### src/rtl/usb2_ulpi_reg_arb.sv
// usb2_ulpi_reg_arb: round-robin arbiter that lets three requesters share one
// ULPI register engine. A transaction is granted, issued, and then waited on.
// If it times out it is re-issued up to MAX_RETRY times, and the result is
// returned to the granted requester as a one-cycle ack (qualified by err).
module usb2_ulpi_reg_arb #(
  parameter int TIMEOUT   = 255,
  parameter int MAX_RETRY = 3
) (
  input  logic        phy_clk,
  input  logic        reset,
  input  logic [2:0]  rq_req,
  input  logic [2:0]  rq_we,
  input  logic [23:0] rq_addr,
  input  logic [23:0] rq_wdata,
  output logic [2:0]  rq_ack,
  output logic [2:0]  rq_err,
  output logic [7:0]  rq_rdata,
  output logic        reg_go,
  output logic        reg_we,
  output logic [7:0]  reg_addr,
  output logic [7:0]  reg_wdata,
  input  logic        reg_done,
  input  logic [7:0]  reg_rdata,
  input  logic        reg_busy
);

  localparam int TW = (TIMEOUT < 2) ? 1 : $clog2(TIMEOUT + 1);
  localparam logic [TW-1:0] TMO_LAST  = TW'(TIMEOUT - 1);
  localparam logic [TW-1:0] TMO_TOP   = TW'(TIMEOUT);
  localparam logic [1:0]    RETRY_MAX = 2'(MAX_RETRY);

  typedef enum logic [1:0] {IDLE, ISSUE, WAIT, RESP} state_t;

  state_t        state_q, state_d;
  logic [1:0]    grant_q, grant_d;
  logic          we_q, we_d;
  logic [7:0]    addr_q, addr_d;
  logic [7:0]    wdata_q, wdata_d;
  logic [7:0]    rdata_q, rdata_d;
  logic          err_q, err_d;
  logic [TW-1:0] tmo_q, tmo_d;
  logic [1:0]    retry_q, retry_d;
  logic          go_q, go_d;
  logic [1:0]    pick;

  // Round-robin pick: search starts at the requester after the last grant.
  // The loop runs from the farthest candidate down so that the nearest one wins.
  always_comb begin
    pick = grant_q;
    for (int k = 2; k >= 0; k--) begin
      if (rq_req[(int'(grant_q) + 1 + k) % 3]) pick = 2'((int'(grant_q) + 1 + k) % 3);
    end
  end

  // Next-state logic: arbitrate, issue, wait with timeout/retry, respond.
  always_comb begin
    state_d = state_q;
    grant_d = grant_q;
    we_d    = we_q;
    addr_d  = addr_q;
    wdata_d = wdata_q;
    rdata_d = rdata_q;
    err_d   = err_q;
    tmo_d   = tmo_q;
    retry_d = retry_q;
    go_d    = 1'b0;
    case (state_q)
      IDLE: begin
        if (|rq_req) begin
          grant_d = pick;
          we_d    = rq_we[pick];
          addr_d  = rq_addr[{pick, 3'b000} +: 8];
          wdata_d = rq_wdata[{pick, 3'b000} +: 8];
          rdata_d = 8'h00;
          err_d   = 1'b0;
          retry_d = 2'd0;
          state_d = ISSUE;
        end
      end
      ISSUE: begin
        if (!reg_busy) begin
          go_d    = 1'b1;
          tmo_d   = '0;
          state_d = WAIT;
        end
      end
      WAIT: begin
        if (reg_done) begin
          if (!we_q) rdata_d = reg_rdata;
          err_d   = 1'b0;
          state_d = RESP;
        end else if (tmo_q == TMO_LAST) begin
          tmo_d = TMO_TOP;
          if (retry_q < RETRY_MAX) begin
            retry_d = retry_q + 2'd1;
            state_d = ISSUE;
          end else begin
            err_d   = 1'b1;
            state_d = RESP;
          end
        end else begin
          tmo_d = tmo_q + 1'b1;
        end
      end
      RESP: begin
        state_d = IDLE;
      end
      default: state_d = IDLE;
    endcase
  end

  // State and datapath registers; reset drops any transaction in flight.
  always_ff @(posedge phy_clk) begin
    if (reset) begin
      state_q <= IDLE;
      grant_q <= 2'd2;
      we_q    <= 1'b0;
      addr_q  <= 8'h00;
      wdata_q <= 8'h00;
      rdata_q <= 8'h00;
      err_q   <= 1'b0;
      tmo_q   <= '0;
      retry_q <= 2'd0;
      go_q    <= 1'b0;
    end else begin
      state_q <= state_d;
      grant_q <= grant_d;
      we_q    <= we_d;
      addr_q  <= addr_d;
      wdata_q <= wdata_d;
      rdata_q <= rdata_d;
      err_q   <= err_d;
      tmo_q   <= tmo_d;
      retry_q <= retry_d;
      go_q    <= go_d;
    end
  end

  // Output decode: response fields are only driven during RESP.
  always_comb begin
    rq_ack    = 3'b000;
    rq_err    = 3'b000;
    rq_rdata  = 8'h00;
    if (state_q == RESP) begin
      rq_ack   = 3'b001 << grant_q;
      rq_err   = err_q ? (3'b001 << grant_q) : 3'b000;
      rq_rdata = rdata_q;
    end
    reg_go    = go_q;
    reg_we    = we_q;
    reg_addr  = addr_q;
    reg_wdata = wdata_q;
  end

endmodule
### config.mk
export PLATFORM = ihp-sg13g2
export DESIGN_NAME = usb2_ulpi_reg_arb
export DESIGN_NICKNAME = d
export VERILOG_FILES = /design/src/rtl/usb2_ulpi_reg_arb.sv
export SDC_FILE = /design/constraint.sdc
export NUM_CORES = 1
export LEC_CHECK = 0
export CAP_MARGIN = 15
export CORE_ASPECT_RATIO = 0.75
export CORE_MARGIN = 20
export CORE_UTILIZATION = 50
export CTS_CLUSTER_DIAMETER = 30
export DETAILED_ROUTE_END_ITERATION = 7
export DONT_BUFFER_PORTS = 1
export GPL_ROUTABILITY_DRIVEN = 0
export PLACE_DENSITY = 0.68
export SLEW_MARGIN = 30
export SYNTH_ARGS = -nofsm -noshare
export SYNTH_HDL_FRONTEND = slang
export SYNTH_SLANG_ARGS = --single-unit
### constraint.sdc
create_clock -name phy_clk -period 1.4 [get_ports phy_clk]
set_input_delay 0.14 -clock phy_clk [delete_from_list [all_inputs] [get_ports phy_clk]]
set_output_delay 0.14 -clock phy_clk [all_outputs]
set_load 0.005 [all_outputs]
# --- Yosys cells after proc, flatten, opt, wreduce, memory -nomap -nowiden ---
# Index checks and enable logic that the tools add are counted.
word_totals:
  reg_bits: 41
  input_bits: 66
  out_inout_bits: 32
  elab_cells: 94
op_classes:
  n_addsub: 5
  div_mod_pow: 3
  order_cmp: 5
  n_eq_ne: 13
  shift: 3
  muxes: 43
  bitwise_logic: 1
  n_reduce_logical: 11
ops:
  columns: ["cell", "n"]
  rows:
  - ["less-than comparator 32 x 4 -> 1 bit, second input constant", 3]
  - ["remainder unit 32 x 3 -> 32 bit, second input constant", 3]
  - ["two-way mux 8 bit", 7]
  - ["variable part select 24 x 6 -> 8 bit", 2]
  - ["adder 32 x 2 -> 32 bit, second input constant", 1]
  - ["adder 32 x 3 -> 32 bit, second input constant", 1]
  - ["one-hot mux 8 bit (2 select lines)", 2]
  - ["two-way mux 2 bit", 12]
  - ["!= test 2 bit, second input constant", 7]
  - ["two-way mux 1 bit", 12]
  - ["two-way mux 3 bit", 3]
  - ["adder 8 x 1 -> 8 bit, second input constant", 1]
  - ["binary-select mux 1 bit (select 2 bit)", 4]
  - ["== test 8 bit, second input constant", 1]
  - ["one-hot mux 2 bit (4 select lines)", 1]
  - ["AND reduction 4 bit", 2]
  - ["!= test 3 bit, second input constant", 2]
  - ["AND reduction 3 bit", 2]
  - ["AND reduction 5 bit", 1]
  - ["== test 2 bit, second input constant", 2]
  - ["one-hot mux 2 bit (2 select lines)", 1]
  - ["nonzero test 2 bit", 2]
  - ["adder 2 x 1 -> 3 bit, second input constant", 1]
  - ["less-than comparator 2 x 3 -> 1 bit, second input constant", 1]
  - ["other kinds (10)", 10]

# --- Logic depth before layout (Yosys ltp) ---
# Gate-level depths: netlist (run 1).
depth:
  word_depth: 11
  ltp_mapped: 7
  depth_no_buf: 5

# --- Worst setup path after synthesis (run 1) ---
# OpenSTA, ideal clock, no wires.
synth_timing:
  path_type: "register to register"
  start: "register grant_q[1]"
  end: "register addr_q[0], in the netlist reg_addr[0]"
  setup_time_ns: 0.119
  arrival_ns: 0.901
  required_ns: 1.281
  path_slack_ns: 0.380
  stages_incl_launch_ff: 8
  path_buffers: 2
  period_less_slack_ns: 1.020
  cell_sequence: "dfrbpq_1 -> nor2_1 -> a22oi_1 -> nand2_1 -> buf_4 -> buf_4 -> mux2_1 -> a21o_1"
synth_between:
  elab_chain_cells: 10
  elab_cells_between_ends: 19
  cone_classes: "add/sub (3); div (3); shift (1); mux (12)"
synth_lines:
  columns: ["element", "line", "rtl"]
  rows:
  - ["start: declaration", "35", "logic [1:0] grant_q, grant_d;"]
  - ["start signal: assignment", "127", "grant_q <= grant_d;"]
  - ["adder 2 x 1 -> 3 bit", "51", "if (rq_req[(int'(grant_q) + 1 + k) % 3]) pick = 2'((int'(grant_q) + 1 + k) % 3);"]
  - ["adder 32 x 3 -> 32 bit", "51", null]
  - ["remainder unit 32 x 3 -> 32 bit", "51", null]
  - ["binary-select mux 1 bit (select 2 bit)", "51", null]
  - ["two-way mux 1 bit (not written as such) (2 in series)", "51", null]
  - ["two-way mux 2 bit (2 in series)", "51", null]
  - ["two-way mux 2 bit *", "51", null]
  - ["variable part select 24 x 6 -> 8 bit *", "72", "addr_d = rq_addr[{pick, 3'b000} +: 8];"]
  - ["end signal: assignment", "129", "addr_q <= addr_d;"]
  - ["end: declaration", "37", "logic [7:0] addr_q, addr_d;"]
# Mark *: on every way between the ends. The rest lies on a longest branch, timed or not. The select of a mux whose other input is x is not followed.
# A chain may end at the register's enable or synchronous reset.

# --- Worst setup path after layout (run 1) ---
layout_timing:
  start: "register grant_q[1]"
  end: "register wdata_q[6], in the netlist reg_wdata[6]"
layout_between:
  elab_chain_cells: 10
  elab_cells_between_ends: 19
  cone_classes: "add/sub (3); div (3); shift (1); mux (12)"
layout_lines:
  columns: ["element", "line", "rtl"]
  rows:
  - ["adder 2 x 1 -> 3 bit", "51", null]
  - ["adder 32 x 3 -> 32 bit", "51", null]
  - ["remainder unit 32 x 3 -> 32 bit", "51", null]
  - ["binary-select mux 1 bit (select 2 bit)", "51", null]
  - ["two-way mux 1 bit (not written as such) (2 in series)", "51", null]
  - ["two-way mux 2 bit (2 in series)", "51", null]
  - ["two-way mux 2 bit *", "51", null]
  - ["variable part select 24 x 6 -> 8 bit *", "73", "wdata_d = rq_wdata[{pick, 3'b000} +: 8];"]
  - ["end signal: assignment", "130", "wdata_q <= wdata_d;"]
  - ["end: declaration", "38", "logic [7:0] wdata_q, wdata_d;"]
# Marks and branches as above.

==> reports/summary.json, run 1 <==
{
  "drt-initial-drc-count": 71,
  "tns_ps": 0,
  "rr_startpoint": "grant_q[1]",
  "grt_max_degree": 15,
  "r2r_setup_slack_ps": 180,
  "place_inst": 309,
  "achievable-frequency_ghz": 0.8196,
  "fp.dieArea_um2": 18040,
  "fraction_of_layout_instances_using_a_drive_strength_above_1_pct": 8.485,
  "final_util_pct": 59.60,
  "via_count": 1783,
  "power.clock.fraction_pct": 20.3,
  "min-delay-path-class": "in2reg",
  "power_per_cell_area_nw_per_um2": 534.0,
  "port_buffers": 0,
  "internal_power_mw": 2.115,
  "dr.pass1.iters": 4,
  "design.final.nets": 391,
  "ctsRootBufferMaster": "sg13g2_buf_4",
  "clock_skew_ps": 5.717,
  "clkSlewWorstSetupHoldPaths_ps": 50,
  "power.share.combinational_pct": 12.2,
  "power_frac_seq_pct": 67.5,
  "global_route.overflow_total": 0,
  "final_critical_path_setup_slack_ps": 179.9,
  "worstPathRequired_ps": 1510,
  "fin_hold_ws_ps": 20.15,
  "final_worst_path_period_need_ps": 1220,
  "grt_first_pass_wirelength_mm": 12.46,
  "detailed_placer_s_ending_hpwl_mm": 6.819,
  "post_route_cell_area_um2": 4866,
  "ios": 98,
  "drv_fanout": 0,
  "start_kind": "flop",
  "total_setup_violations_reported_at_the_end_of_the_flow": 0,
  "switching_portion_of_total_power_pct": 18.59,
  "arrival_ps": 1330,
  "end_kind": "flop",
  "numClockSinks": 41,
  "synth_cells": 269,
  "max_cap_viol_count": 0,
  "hold_path_end": "grant_q[1]",
  "synth_seq_cells": 41,
  "antenna-diode-count": 0,
  "die_height_um": 121.4,
  "synth_cell_types": 34,
  "placed_area_um2": 4648,
  "min_delay_path_depth": 1,
  "outcome": "finished clean",
  "globalRouteTotalUtil_pct": 6.468,
  "timing.final.crit_share_pct": 87.15,
  "layout-area-overhead-vs-synth_pct": 10.10,
  "pre_cts_slack_ps": 99.00,
  "ys_seq_area_share_pct": 45.44,
  "vias_per_cell": 5.403,
  "stdcell_count": 330,
  "timing.rr.end": "reg_wdata[6]",
  "cts_inserted_buffers": 9,
  "h-tree-depth": 3,
  "count_of_final_hold_check_violations": 0,
  "initial_utilization_pct": 54.13,
  "syn_avg_cell_area_um2": 16.43,
  "drc_errors": 0,
  "synthFlopType": "sg13g2_dfrbpq_1",
  "irDropWorstVdd_uv": 4544,
  "min_from": "reset",
  "p_total_mw": 2.599,
  "detail_route.wirelength_mm": 8.507,
  "tapcell.inserted": 0,
  "routedWlPerCell_um": 25.78,
  "drv_slew": 0,
  "vias_in_the_first_global_route": 1925,
  "worstRegToRegCells": 7,
  "grt_antenna_before_repair": 0,
  "route.antenna.remaining_nets": 0,
  "insertion_delay_to_the_later_sink_of_the_worst_skew_pair_ps": 230,
  "worstPathMaxFanout": 8,
  "tritoncts_clock_tree": "done",
  "yosys_warnings": 1,
  "worst_slew_margin_relative_to_its_limit_pct": 87.57,
  "timing.setup.critical_path_class": "reg2reg",
  "ctsLongestPathBuffers": 2,
  "tightestPinTransition_ps": 311.7,
  "switching_power_mw": 0.4832,
  "leakage_nw": 224.7,
  "fp.coreArea_um2": 8165,
  "floorplan.rows": 20,
  "grt_setup_unrepaired": "no",
  "post_synth_instance_area_um2": 4420,
  "fp.dieW_um": 148.6
}
-- repair_timing --
action                                  4_1_cts  5_1_grt
setup buffers                                 0        2
hold endpoints to repair                     14        0
hold buffers                                  1        0
endpoints found under the setup margin        0        1
gates resized for setup                       0        0
-- cells by family (layout without fill, tap and decap cells) --
family | Yosys count | count (layout) | share of synthesized area [%]
other | 1 | 41 | 0.1642
muxes | 26 | 26 | 10.67
AOI/OAI and AO/OA | 54 | 54 | 13.18
buffers and inverters | 37 | 58 | 7.102
DFF | 41 | 41 | 45.44
and+or+nand+nor | 105 | 105 | 21.80
xor gates and xnor gates | 5 | 5 | 1.642
-- sequential cells by signal, indices dropped and copies added (netlist names) --
| register | flops |
|---|---|
| rdata_q | 8 |
| reg_addr | 8 |
| reg_wdata | 8 |
| tmo_q | 8 |
| grant_q | 2 |
| retry_q | 2 |
| state_q | 2 |
| err_q | 1 |
| reg_go | 1 |
| reg_we | 1 |
-- worst max-delay path: stages, from the launching register on --
cell,delay [ps]
sg13g2_dfrbpq_1,240
sg13g2_nor2_1,90
sg13g2_a22oi_1,60
sg13g2_nand2_1,120
sg13g2_buf_4,160
sg13g2_buf_4,140
sg13g2_mux2_1,180
sg13g2_a21o_1,120
-- power groups by stage --
stage	Combinational (mW)	Clock (mW)	Sequential [mW]
floorplan	0.277	0	1.76
global placement	0.301	0	1.78
detailed placement	0.305	0	1.78
CTS	0.312	0.545	1.76
global route	0.350	0.589	1.76
finish	0.317	0.527	1.75
-- area by class of cell --
cell class / instances / area, µm²
repair buffers: 15 / 154.2
fillers: 447 / 3299
tie cells: 41 / 297.6
clock inverters: 7 / 38.10
clock buffers: 9 / 130.6
inverters: 27 / 147.0
flip-flops and latches: 41 / 2009
multi-input cells: 190 / 2090
-- metal layers --
layer | GRT usage (%) | routed length [µm]
Metal4 | 0 | 68
Metal2 | 14.44 | 4290
Metal3 | 11.74 | 4148
Metal5 | 0 | 0
-- placed cells by master (no fill, tap or decap), types with 2 or more instances in the layout --
cell / count
sg13g2_a21o_1: 20
sg13g2_a21oi_1: 8
sg13g2_a21oi_2: 2
sg13g2_a22oi_1: 2
sg13g2_and2_1: 20
sg13g2_and3_1: 2
sg13g2_buf_1: 8
sg13g2_buf_2: 3
sg13g2_buf_4: 11
sg13g2_dfrbpq_1: 41
sg13g2_inv_1: 34
sg13g2_mux2_1: 26
sg13g2_nand2_1: 32
sg13g2_nand2b_1: 2
sg13g2_nand3_1: 3
sg13g2_nand3b_1: 2
sg13g2_nor2_1: 11
sg13g2_nor2_2: 3
sg13g2_nor2b_1: 10
sg13g2_nor2b_2: 2
sg13g2_nor3_1: 6
sg13g2_nor4_1: 2
sg13g2_nor4_2: 3
sg13g2_o21ai_1: 21
sg13g2_or2_1: 3
sg13g2_tiehi: 41
sg13g2_xnor2_1: 5
-- worst max path at each step --
stage                     from      endpoint  slack, ps  depth (start not counted)
finish              grant_q[1]  reg_wdata[6]        180                          7
detailed placement  state_q[0]    rdata_q[7]        100                          5
CTS                 state_q[0]    rdata_q[7]         70                          5
global route        grant_q[1]  reg_wdata[1]        110                          7
global placement    state_q[0]    rdata_q[4]        160                          5
floorplan           grant_q[1]   reg_addr[0]        380                          7
-- cell usage after synthesis (5+ instances only) --
library cell / instances / share of area, %
sg13g2_a21o_1: 20 / 5.7
sg13g2_a21oi_1: 8 / 1.6
sg13g2_and2_1: 20 / 4.1
sg13g2_dfrbpq_1: 41 / 45
sg13g2_inv_1: 27 / 3.3
sg13g2_mux2_1: 26 / 11
sg13g2_nand2_1: 32 / 5.3
sg13g2_nor2_1: 11 / 1.8
sg13g2_nor2b_1: 10 / 2.1
sg13g2_nor3_1: 6 / 1.2
sg13g2_o21ai_1: 21 / 4.3
sg13g2_xnor2_1: 5 / 1.6
Power figures use the tool's default switching activity.
==> run 2, diff against run 1 <==
--- a/config.mk
+++ b/config.mk
@@ -5,15 +5,15 @@
 export SDC_FILE = /design/constraint.sdc
 export NUM_CORES = 1
 export LEC_CHECK = 0
-export CAP_MARGIN = 15
+export CAP_MARGIN = 10
 export CORE_ASPECT_RATIO = 0.75
 export CORE_MARGIN = 20
-export CORE_UTILIZATION = 50
+export CORE_UTILIZATION = 45
 export CTS_CLUSTER_DIAMETER = 30
 export DETAILED_ROUTE_END_ITERATION = 7
 export DONT_BUFFER_PORTS = 1
 export GPL_ROUTABILITY_DRIVEN = 0
-export PLACE_DENSITY = 0.68
+export PLACE_DENSITY = 0.65
 export SLEW_MARGIN = 30
 export SYNTH_ARGS = -nofsm -noshare
 export SYNTH_HDL_FRONTEND = slang
==> constraint.sdc (replaced) <==
create_clock -name phy_clk -period 1 [get_ports phy_clk]
set_input_delay 0.1 -clock phy_clk [delete_from_list [all_inputs] [get_ports phy_clk]]
set_output_delay 0.1 -clock phy_clk [all_outputs]
set_load 0.005 [all_outputs]
==> run 2 against run 1 <==
  * The run now ends with setup timing unresolved
  * Maximum frequency increased by 17%
  * Via count rose by 14%
  * Hold slack improved by 4.4 ps
  * Largest cell class unchanged
  * Sequential share of layout area fell by 4.7 points
  * Combinational power up 90%
  * Die area grew 7.7%
  * Clock skew about the same
  * Critical path type unchanged
  * Sequential cell count stayed put
  * First-iteration DRC count is 48% higher
==> reports/summary.json, run 2 (synthesis results as in run 1) <==
{
  "final_worst_path_period_need": {"value": 1045, "unit": "ps", "change": "was 1220 ps"},
  "insertion_delay_to_the_later_sink_of_the_worst_skew_pair": {"value": 230, "unit": "ps", "change": "about the same"},
  "achievable-frequency": {"value": 0.9567, "unit": "GHz", "change": "was 0.8196 GHz"},
  "dr.pass1.iters": {"value": 4, "change": "unchanged"},
  "routedWlPerCell": {"value": 25.51, "unit": "µm", "change": "was 25.78 µm"},
  "die_height": {"value": 125.8, "unit": "µm", "change": "was 121.4 µm"},
  "total_setup_violations_reported_at_the_end_of_the_flow": {"value": 16, "change": "was 0"},
  "globalRouteTotalUtil": {"value": 6.347, "unit": "%", "change": "was 6.468%"},
  "detailed_placer_s_ending_hpwl": {"value": 7.312, "unit": "mm", "change": "was 6.819 mm"},
  "via_count": {"value": 2025, "change": "was 1783"},
  "ff_latch_area": {"value": 2021, "unit": "µm²", "change": "was 2009 µm²"},
  "p_total": {"value": 3.791, "unit": "mW", "change": "was 2.599 mW"},
  "tapcell.inserted": {"value": 0, "change": "unchanged"},
  "vias_in_the_first_global_route": {"value": 2066, "change": "was 1925"},
  "arrival": {"value": 1160, "unit": "ps", "change": "was 1330 ps"},
  "cts_inserted_buffers": {"value": 9, "change": "unchanged"},
  "count_of_final_hold_check_violations": {"value": 0, "change": "unchanged"},
  "cp_slowest_cell": {"value": "sg13g2_dfrbpq_2", "change": "was sg13g2_dfrbpq_1"},
  "tightestPinTransition": {"value": 202.7, "unit": "ps", "change": "was 311.7 ps"},
  "ctsRootBufferMaster": {"value": "sg13g2_buf_4", "change": "unchanged"},
  "clock_skew": {"value": 5.365, "unit": "ps", "change": "was 5.717 ps"},
  "timing.setup.critical_path_class": {"value": "reg2reg", "change": "unchanged"},
  "most_used_cells_in_the_layout_excluding_fill_and_tap_cells": {"value": "sg13g2_tiehi (41), sg13g2_buf_1 (38), sg13g2_dfrbpq_1 (34), sg13g2_inv_1 (31), sg13g2_mux2_1 (26)", "change": "was sg13g2_dfrbpq_1 (41), sg13g2_tiehi (41), sg13g2_inv_1 (34), sg13g2_nand2_1 (32), sg13g2_mux2_1 (26)"},
  "route.antenna.remaining_nets": {"value": 0, "change": "unchanged"},
  "antenna-diode-count": {"value": 0, "change": "unchanged"},
  "internal_power": {"value": 3.068, "unit": "mW", "change": "was 2.115 mW"},
  "initial_utilization": {"value": 48.74, "unit": "%", "change": "was 54.13%"},
  "crit_top_cell": {"value": "sg13g2_buf_2", "change": "was sg13g2_buf_4"},
  "drt-initial-drc-count": {"value": 105, "change": "was 71"},
  "switching_power": {"value": 0.7233, "unit": "mW", "change": "was 0.4832 mW"},
  "drc_errors": {"value": 0, "change": "unchanged"},
  "detail_route.wirelength": {"value": 9.641, "unit": "mm", "change": "was 8.507 mm"},
  "numClockSinks": {"value": 41, "change": "unchanged"},
  "design.final.nets": {"value": 439, "change": "was 391"},
  "critPathTopFamily": {"value": "compound AO/OA/AOI/OAI gates", "change": "was buffers and inverters"},
  "end_kind": {"value": "flop", "change": "unchanged"},
  "port_buffers": {"value": 0, "change": "unchanged"},
  "drv_fanout": {"value": 0, "change": "unchanged"},
  "violated_checks": "setup timing",
  "fp.dieArea": {"value": 19430, "unit": "µm²", "change": "was 18040 µm²"},
  "pre_cts_slack": {"value": -56.82, "unit": "ps", "change": "was 99.00 ps"},
  "timing.final.crit_share": {"value": 104.5, "unit": "%", "change": "was 87.15%"},
  "min-delay-path-class": {"value": "in2reg", "change": "unchanged"},
  "grt_max_degree": {"value": 16, "change": "was 15"},
  "clkSlewWorstSetupHoldPaths": {"value": 50, "unit": "ps", "change": "about the same"},
  "global_route.overflow_total": {"value": 0, "change": "unchanged"},
  "worst_slew_margin_relative_to_its_limit": {"value": 91.92, "unit": "%", "change": "was 87.57%"},
  "floorplan.rows": {"value": 21, "change": "was 20"},
  "r2r_setup_slack": {"value": -50, "unit": "ps", "change": "was 180 ps"},
  "fp.coreArea": {"value": 9068, "unit": "µm²", "change": "was 8165 µm²"},
  "worst_path_largest_cell_delay": {"value": 210, "unit": "ps", "change": "was 240 ps"},
  "power.share.combinational": {"value": 15.9, "unit": "%", "change": "was 12.2%"},
  "tritoncts_clock_tree": {"value": "done", "change": "unchanged"},
  "final_critical_path_setup_slack": {"value": -45.24, "unit": "ps", "change": "was 179.9 ps"},
  "multi_input_comb_area": {"value": 2214, "unit": "µm²", "change": "was 2090 µm²"},
  "worstPathMaxFanout": {"value": 5, "change": "was 8"},
  "leakage": {"value": 252.3, "unit": "nW", "change": "was 224.7 nW"},
  "fill_cells": {"value": 484, "change": "was 447"},
  "fraction_of_layout_instances_using_a_drive_strength_above_1": {"value": 20.90, "unit": "%", "change": "was 8.485%"},
  "grt_antenna_before_repair": {"value": 0, "change": "unchanged"},
  "grt_first_pass_wirelength": {"value": 13.65, "unit": "mm", "change": "was 12.46 mm"},
  "drv_slew": {"value": 0, "change": "unchanged"},
  "grt_setup_unrepaired": {"value": "yes", "change": "was no"},
  "worstPathRequired": {"value": 1110, "unit": "ps", "change": "was 1510 ps"},
  "layout-area-overhead-vs-synth": {"value": 24.88, "unit": "%", "change": "was 10.10%"},
  "fp.dieW": {"value": 154.4, "unit": "µm", "change": "was 148.6 µm"},
  "irDropWorstVdd": {"value": 10590, "unit": "µV", "change": "was 4544 µV"},
  "power_frac_seq": {"value": 64.9, "unit": "%", "change": "was 67.5%"},
  "h-tree-depth": {"value": 3, "change": "unchanged"},
  "path_buf_inv": {"value": 2, "change": "unchanged"},
  "switching_portion_of_total_power": {"value": 19.08, "unit": "%", "change": "was 18.59%"},
  "ctsLongestPathBuffers": {"value": 2, "change": "unchanged"},
  "vias_per_cell": {"value": 5.357, "change": "was 5.403"},
  "power_per_cell_area": {"value": 686.9, "unit": "nW/µm²", "change": "was 534.0 nW/µm²"},
  "ios": {"value": 98, "change": "unchanged"},
  "max_cap_viol_count": {"value": 0, "change": "unchanged"},
  "final_common_cell": "sg13g2_tiehi",
  "power.clock.fraction": {"value": 19.3, "unit": "%", "change": "was 20.3%"},
  "crit_path_cell_trace": {"value": "buf_2 -> nand2_2 -> nand3_1 -> a21o_2 -> buf_2 -> o21ai_1 -> a21o_1", "change": "was nor2_1 -> a22oi_1 -> nand2_1 -> buf_4 -> buf_4 -> mux2_1 -> a21o_1"},
  "outcome": {"value": "finished with violations", "change": "was finished clean"},
  "start_kind": {"value": "flop", "change": "unchanged"}
}
run 2: cell count changes in the layout (fill, tap and decap cells not counted), moves of 4 or more:
cell             previous run  this run
sg13g2_buf_8                1         9
sg13g2_nand2_1             32        25
sg13g2_nor3_1               6         1
sg13g2_a21oi_1              8         4
sg13g2_nand2_2              1         8
sg13g2_buf_1                8        38
sg13g2_dfrbpq_1            41        34
sg13g2_buf_2                3        12
sg13g2_a21oi_2              2         6
sg13g2_nor3_2               1         6
sg13g2_dfrbpq_2             0         7
run 2: stage by stage:
step                      area [µm²]  cells  hold slack (ps)  utilization [%]  TNS [ps]
after detailed placement        4988    344            170.1            55.00    -676.1
after global routing            5519    378            8.042            60.86     -1979
after floorplan                 4719    309            210.4                -         0
final                           5519    378            24.50            60.86    -182.8
after CTS                       5282    368            17.40            58.24    -83.02
after global placement          4988    344            171.9            55.00    -381.1
run 2: final cells by class:
cell class                      count  share of cell area, %
Multi-Input combinational cell    190                  40.11
Sequential cell                    41                  36.62
Timing Repair Buffer               63                  12.00
Tie cell                           41                  5.391
Inverter                           27                  2.827
Clock buffer                        9                  2.367
Clock inverter                      7                 0.6903
run 2: repair_timing:
item | CTS | global route
hold endpoints to repair | 15 | 1
setup endpoints to repair | 35 | 48
setup buffers | 5 | 6
gates resized for setup | 12 | 39
pin swaps | 5 | 14
hold buffers | 3 | 1
run 2: final timing paths:
| path | from | end | cells after the start |
|---|---|---|---|
| hold / removal | reset | tmo_q[7] | 2 |
| setup reg to reg | grant_q[1] | reg_we | 7 |
| setup / recovery | grant_q[1] | reg_we | 7 |
| hold reg to reg | tmo_q[6] | tmo_q[6] | 2 |
run 2: metal layers:
metal / track usage [%] / vias up / part of all wire, % / wire, µm
Metal4: 0 / 0 / 1.8 / 172
Metal2: 14.83 / 897 / 52 / 5029
Metal3: 11.00 / 30 / 46 / 4438
Metal1: - / 1098 / - / -
Metal5: 0 / - / 0 / 0
run 2: power groups by stage:
| stage | Clock (mW) | Sequential (mW) | Combinational [mW] |
|---|---|---|---|
| 2_1_floorplan | 0 | 2.46 | 0.395 |
| 3_3_place_gp | 0 | 2.49 | 0.510 |
| 3_5_place_dp | 0 | 2.49 | 0.517 |
| 4_1_cts | 0.758 | 2.46 | 0.558 |
| 5_1_grt | 0.816 | 2.47 | 0.653 |
| 6_report | 0.730 | 2.46 | 0.601 |
==> run 3, diff against run 2 <==
--- a/config.mk
+++ b/config.mk
@@ -7,7 +7,6 @@
 export LEC_CHECK = 0
 export CAP_MARGIN = 10
 export CORE_ASPECT_RATIO = 0.75
-export CORE_MARGIN = 20
 export CORE_UTILIZATION = 45
 export CTS_CLUSTER_DIAMETER = 30
 export DETAILED_ROUTE_END_ITERATION = 7
@@ -18,3 +17,4 @@
 export SYNTH_ARGS = -nofsm -noshare
 export SYNTH_HDL_FRONTEND = slang
 export SYNTH_SLANG_ARGS = --single-unit
+export TNS_END_PERCENT = 10
==> run 3 against run 2 <==
  * Sequential share of layout area rose by 1.2 points
  * Clock-buffer cell count did not move
  * Non-clock buffer count fell by 7
  * Sequential cell count did not move
  * Cell count fell by 1.9%
  * Routed wire length fell by 7.9%
  * Global-route usage rose by 0.29 points
  * The flow still finishes with violations (setup timing)
  * Highest routed layer unchanged
==> reports/summary.json, run 3 (synthesis results as in run 1) <==
{
  "outcome": {"value": "finished with violations", "change": "unchanged"},
  "violated_checks": {"value": "setup timing", "change": "unchanged"},
  "clock_skew": {"value": 3.710, "unit": "ps", "change": "was 5.365 ps"},
  "cts_inserted_buffers": {"value": 9, "change": "unchanged"},
  "globalRouteTotalUtil": {"value": 6.641, "unit": "%", "change": "was 6.347%"},
  "tritoncts_clock_tree": {"value": "done", "change": "unchanged"},
  "end_kind": {"value": "flop", "change": "unchanged"},
  "routedWlPerCell": {"value": 23.93, "unit": "µm", "change": "was 25.51 µm"},
  "vias_in_the_first_global_route": {"value": 2052, "change": "was 2066"},
  "tightestPinTransition": {"value": 186.3, "unit": "ps", "change": "was 202.7 ps"},
  "detailed_placer_s_ending_hpwl": {"value": 6.942, "unit": "mm", "change": "was 7.312 mm"},
  "drv_slew": {"value": 0, "change": "unchanged"},
  "dr.pass1.iters": {"value": 4, "change": "unchanged"},
  "place_inst": {"value": 344, "change": "unchanged"},
  "grt_max_degree": {"value": 17, "change": "was 16"},
  "grt_first_pass_wirelength": {"value": 13.12, "unit": "mm", "change": "was 13.65 mm"},
  "irDropWorstVdd": {"value": 8960, "unit": "µV", "change": "was 10590 µV"},
  "count_of_final_hold_check_violations": {"value": 0, "change": "unchanged"},
  "r2r_setup_slack": {"value": -60, "unit": "ps", "change": "was -50 ps"},
  "final_worst_path_period_need": {"value": 1063, "unit": "ps", "change": "was 1045 ps"},
  "stdcell_count": {"value": 371, "change": "was 378"},
  "insertion_delay_to_the_later_sink_of_the_worst_skew_pair": {"value": 230, "unit": "ps", "change": "about the same"},
  "tapcell.inserted": {"value": 0, "change": "unchanged"},
  "grt_setup_unrepaired": {"value": "yes", "change": "unchanged"},
  "design.final.nets": {"value": 432, "change": "was 439"},
  "ctsLongestPathBuffers": {"value": 2, "change": "unchanged"},
  "h-tree-depth": {"value": 3, "change": "unchanged"},
  "hold_path_end": {"value": "reg_wdata[2]", "change": "was tmo_q[7]"},
  "route.antenna.remaining_nets": {"value": 0, "change": "unchanged"},
  "most_used_cells_in_the_layout_excluding_fill_and_tap_cells": {"value": "sg13g2_tiehi (41), sg13g2_buf_1 (37), sg13g2_dfrbpq_1 (36), sg13g2_inv_1 (33), sg13g2_nand2_1 (29)", "change": "was sg13g2_tiehi (41), sg13g2_buf_1 (38), sg13g2_dfrbpq_1 (34), sg13g2_inv_1 (31), sg13g2_mux2_1 (26)"},
  "global_route.overflow_total": {"value": 0, "change": "unchanged"},
  "layout-area-overhead-vs-synth": {"value": 20.85, "unit": "%", "change": "was 24.88%"},
  "timing.rr.end": {"value": "reg_wdata[1]", "change": "was reg_we"},
  "total_setup_violations_reported_at_the_end_of_the_flow": {"value": 35, "change": "was 16"},
  "fp.coreArea": {"value": 9460, "unit": "µm²", "change": "was 9068 µm²"},
  "drt-initial-drc-count": {"value": 65, "change": "was 105"},
  "tns": {"value": -1239, "unit": "ps", "change": "was -182.8 ps"},
  "ctsRootBufferMaster": {"value": "sg13g2_buf_4", "change": "unchanged"},
  "grt_antenna_before_repair": {"value": 0, "change": "unchanged"},
  "drv_fanout": {"value": 0, "change": "unchanged"},
  "worstRegToRegCells": {"value": 7, "change": "unchanged"},
  "achievable-frequency": {"value": 0.9404, "unit": "GHz", "change": "was 0.9567 GHz"},
  "worstPathMaxFanout": {"value": 8, "change": "was 5"},
  "fraction_of_layout_instances_using_a_drive_strength_above_1": {"value": 13.75, "unit": "%", "change": "was 20.90%"},
  "final_critical_path_setup_slack": {"value": -63.33, "unit": "ps", "change": "was -45.24 ps"},
  "initial_utilization": {"value": 46.72, "unit": "%", "change": "was 48.74%"},
  "p_total": {"value": 3.770, "unit": "mW", "change": "was 3.791 mW"},
  "arrival": {"value": 1180, "unit": "ps", "change": "was 1160 ps"},
  "min-delay-path-class": {"value": "in2reg", "change": "unchanged"},
  "vias_per_cell": {"value": 5.235, "change": "was 5.357"},
  "timing.final.crit_share": {"value": 106.3, "unit": "%", "change": "was 104.5%"},
  "fp.dieW": {"value": 149.4, "unit": "µm", "change": "was 154.4 µm"},
  "via_count": {"value": 1942, "change": "was 2025"},
  "pre_cts_slack": {"value": -87.33, "unit": "ps", "change": "was -56.82 ps"},
  "start_kind": {"value": "flop", "change": "unchanged"},
  "timing.setup.critical_path_class": {"value": "reg2reg", "change": "unchanged"},
  "leakage": {"value": 280.7, "unit": "nW", "change": "was 252.3 nW"},
  "min_from": {"value": "rq_wdata[10]", "change": "was reset"},
  "port_buffers": {"value": 0, "change": "unchanged"},
  "min_delay_path_depth": {"value": 3, "change": "was 2"},
  "detail_route.wirelength": {"value": 8.879, "unit": "mm", "change": "was 9.641 mm"},
  "drc_errors": {"value": 0, "change": "unchanged"},
  "antenna-diode-count": {"value": 0, "change": "unchanged"},
  "numClockSinks": {"value": 41, "change": "unchanged"},
  "ios": {"value": 98, "change": "unchanged"},
  "power_per_cell_area": {"value": 705.7, "unit": "nW/µm²", "change": "was 686.9 nW/µm²"},
  "worstPathRequired": {"value": 1120, "unit": "ps", "change": "was 1110 ps"},
  "floorplan.rows": {"value": 22, "change": "was 21"},
  "worst_slew_margin_relative_to_its_limit": {"value": 92.57, "unit": "%", "change": "was 91.92%"},
  "clkSlewWorstSetupHoldPaths": {"value": 50, "unit": "ps", "change": "about the same"},
  "fp.dieArea": {"value": 18060, "unit": "µm²", "change": "was 19430 µm²"},
  "final_common_cell": {"value": "sg13g2_tiehi", "change": "unchanged"},
  "max_cap_viol_count": {"value": 0, "change": "unchanged"},
  "rr_startpoint": {"value": "grant_q[1]", "change": "unchanged"},
  "die_height": {"value": 120.8, "unit": "µm", "change": "was 125.8 µm"}
}
-- run 3: worst max path at each step --
stage | start | to | slack (ps) | cells past startpoint
after global routing | state_q[1] | rq_err[2] | -150 | 6
after CTS | grant_q[1] | reg_addr[5] | -40 | 7
final | grant_q[1] | reg_wdata[1] | -60 | 7
after global placement | state_q[1] | tmo_q[5] | -30 | 6
after floorplan | state_q[0] | reg_addr[0] | 2 | 7
after detailed placement | grant_q[1] | reg_wdata[1] | -90 | 7
-- run 3: repair_timing --
item | 4_1_cts | 5_1_grt
hold endpoints to repair | 16 | 0
gates cloned | 0 | 0
gates resized for setup | 13 | 9
setup buffers | 2 | 4
setup endpoints to repair | 41 | 49
hold buffers | 3 | 0
pin swaps | 4 | 11
-- run 3: stage by stage --
step	cell area, µm²	hold WS (ps)	utilization [%]
6_report	5342	53.13	56.46
3_3_place_gp	4975	172.0	52.59
2_1_floorplan	4719	210.4	-
5_1_grt	5342	27.02	56.46
4_1_cts	5258	40.23	55.58
3_5_place_dp	4975	170.2	52.59
-- run 3: critical path, stage by stage, from the launching register on --
cell,delay [ps]
sg13g2_dfrbpq_2,210
sg13g2_buf_2,110
sg13g2_nand2_1,40
sg13g2_nand3_1,110
sg13g2_a21o_2,200
sg13g2_buf_8,100
sg13g2_o21ai_1,100
sg13g2_a21o_1,90
-- run 3: per-layer routing --
| metal | GRT usage, % | vias to the layer above | wire length, µm |
|---|---|---|---|
| Metal2 | 15.29 | 835 | 4585 |
| Metal1 | - | 1090 | - |
| Metal3 | 11.66 | 17 | 4238 |
| Metal5 | 0 | - | 0 |
| Metal4 | 0 | 0 | 55 |
-- run 3: final cells by class --
type / count / area, µm²
flip-flops and latches: 41 / 2018
clock inverters: 7 / 38.10
clock buffers: 9 / 130.6
inverters: 27 / 148.8
fillers: 533 / 4119
tie cells: 41 / 297.6
multi-input cells: 190 / 2121
repair buffers: 56 / 587.9
-- run 3: power breakdown --
part | internal (mW) | switching [mW] | total, mW
registers | 2.39 | 0.0683 | 2.46
logic | 0.311 | 0.253 | 0.565
clock network | 0.352 | 0.397 | 0.748
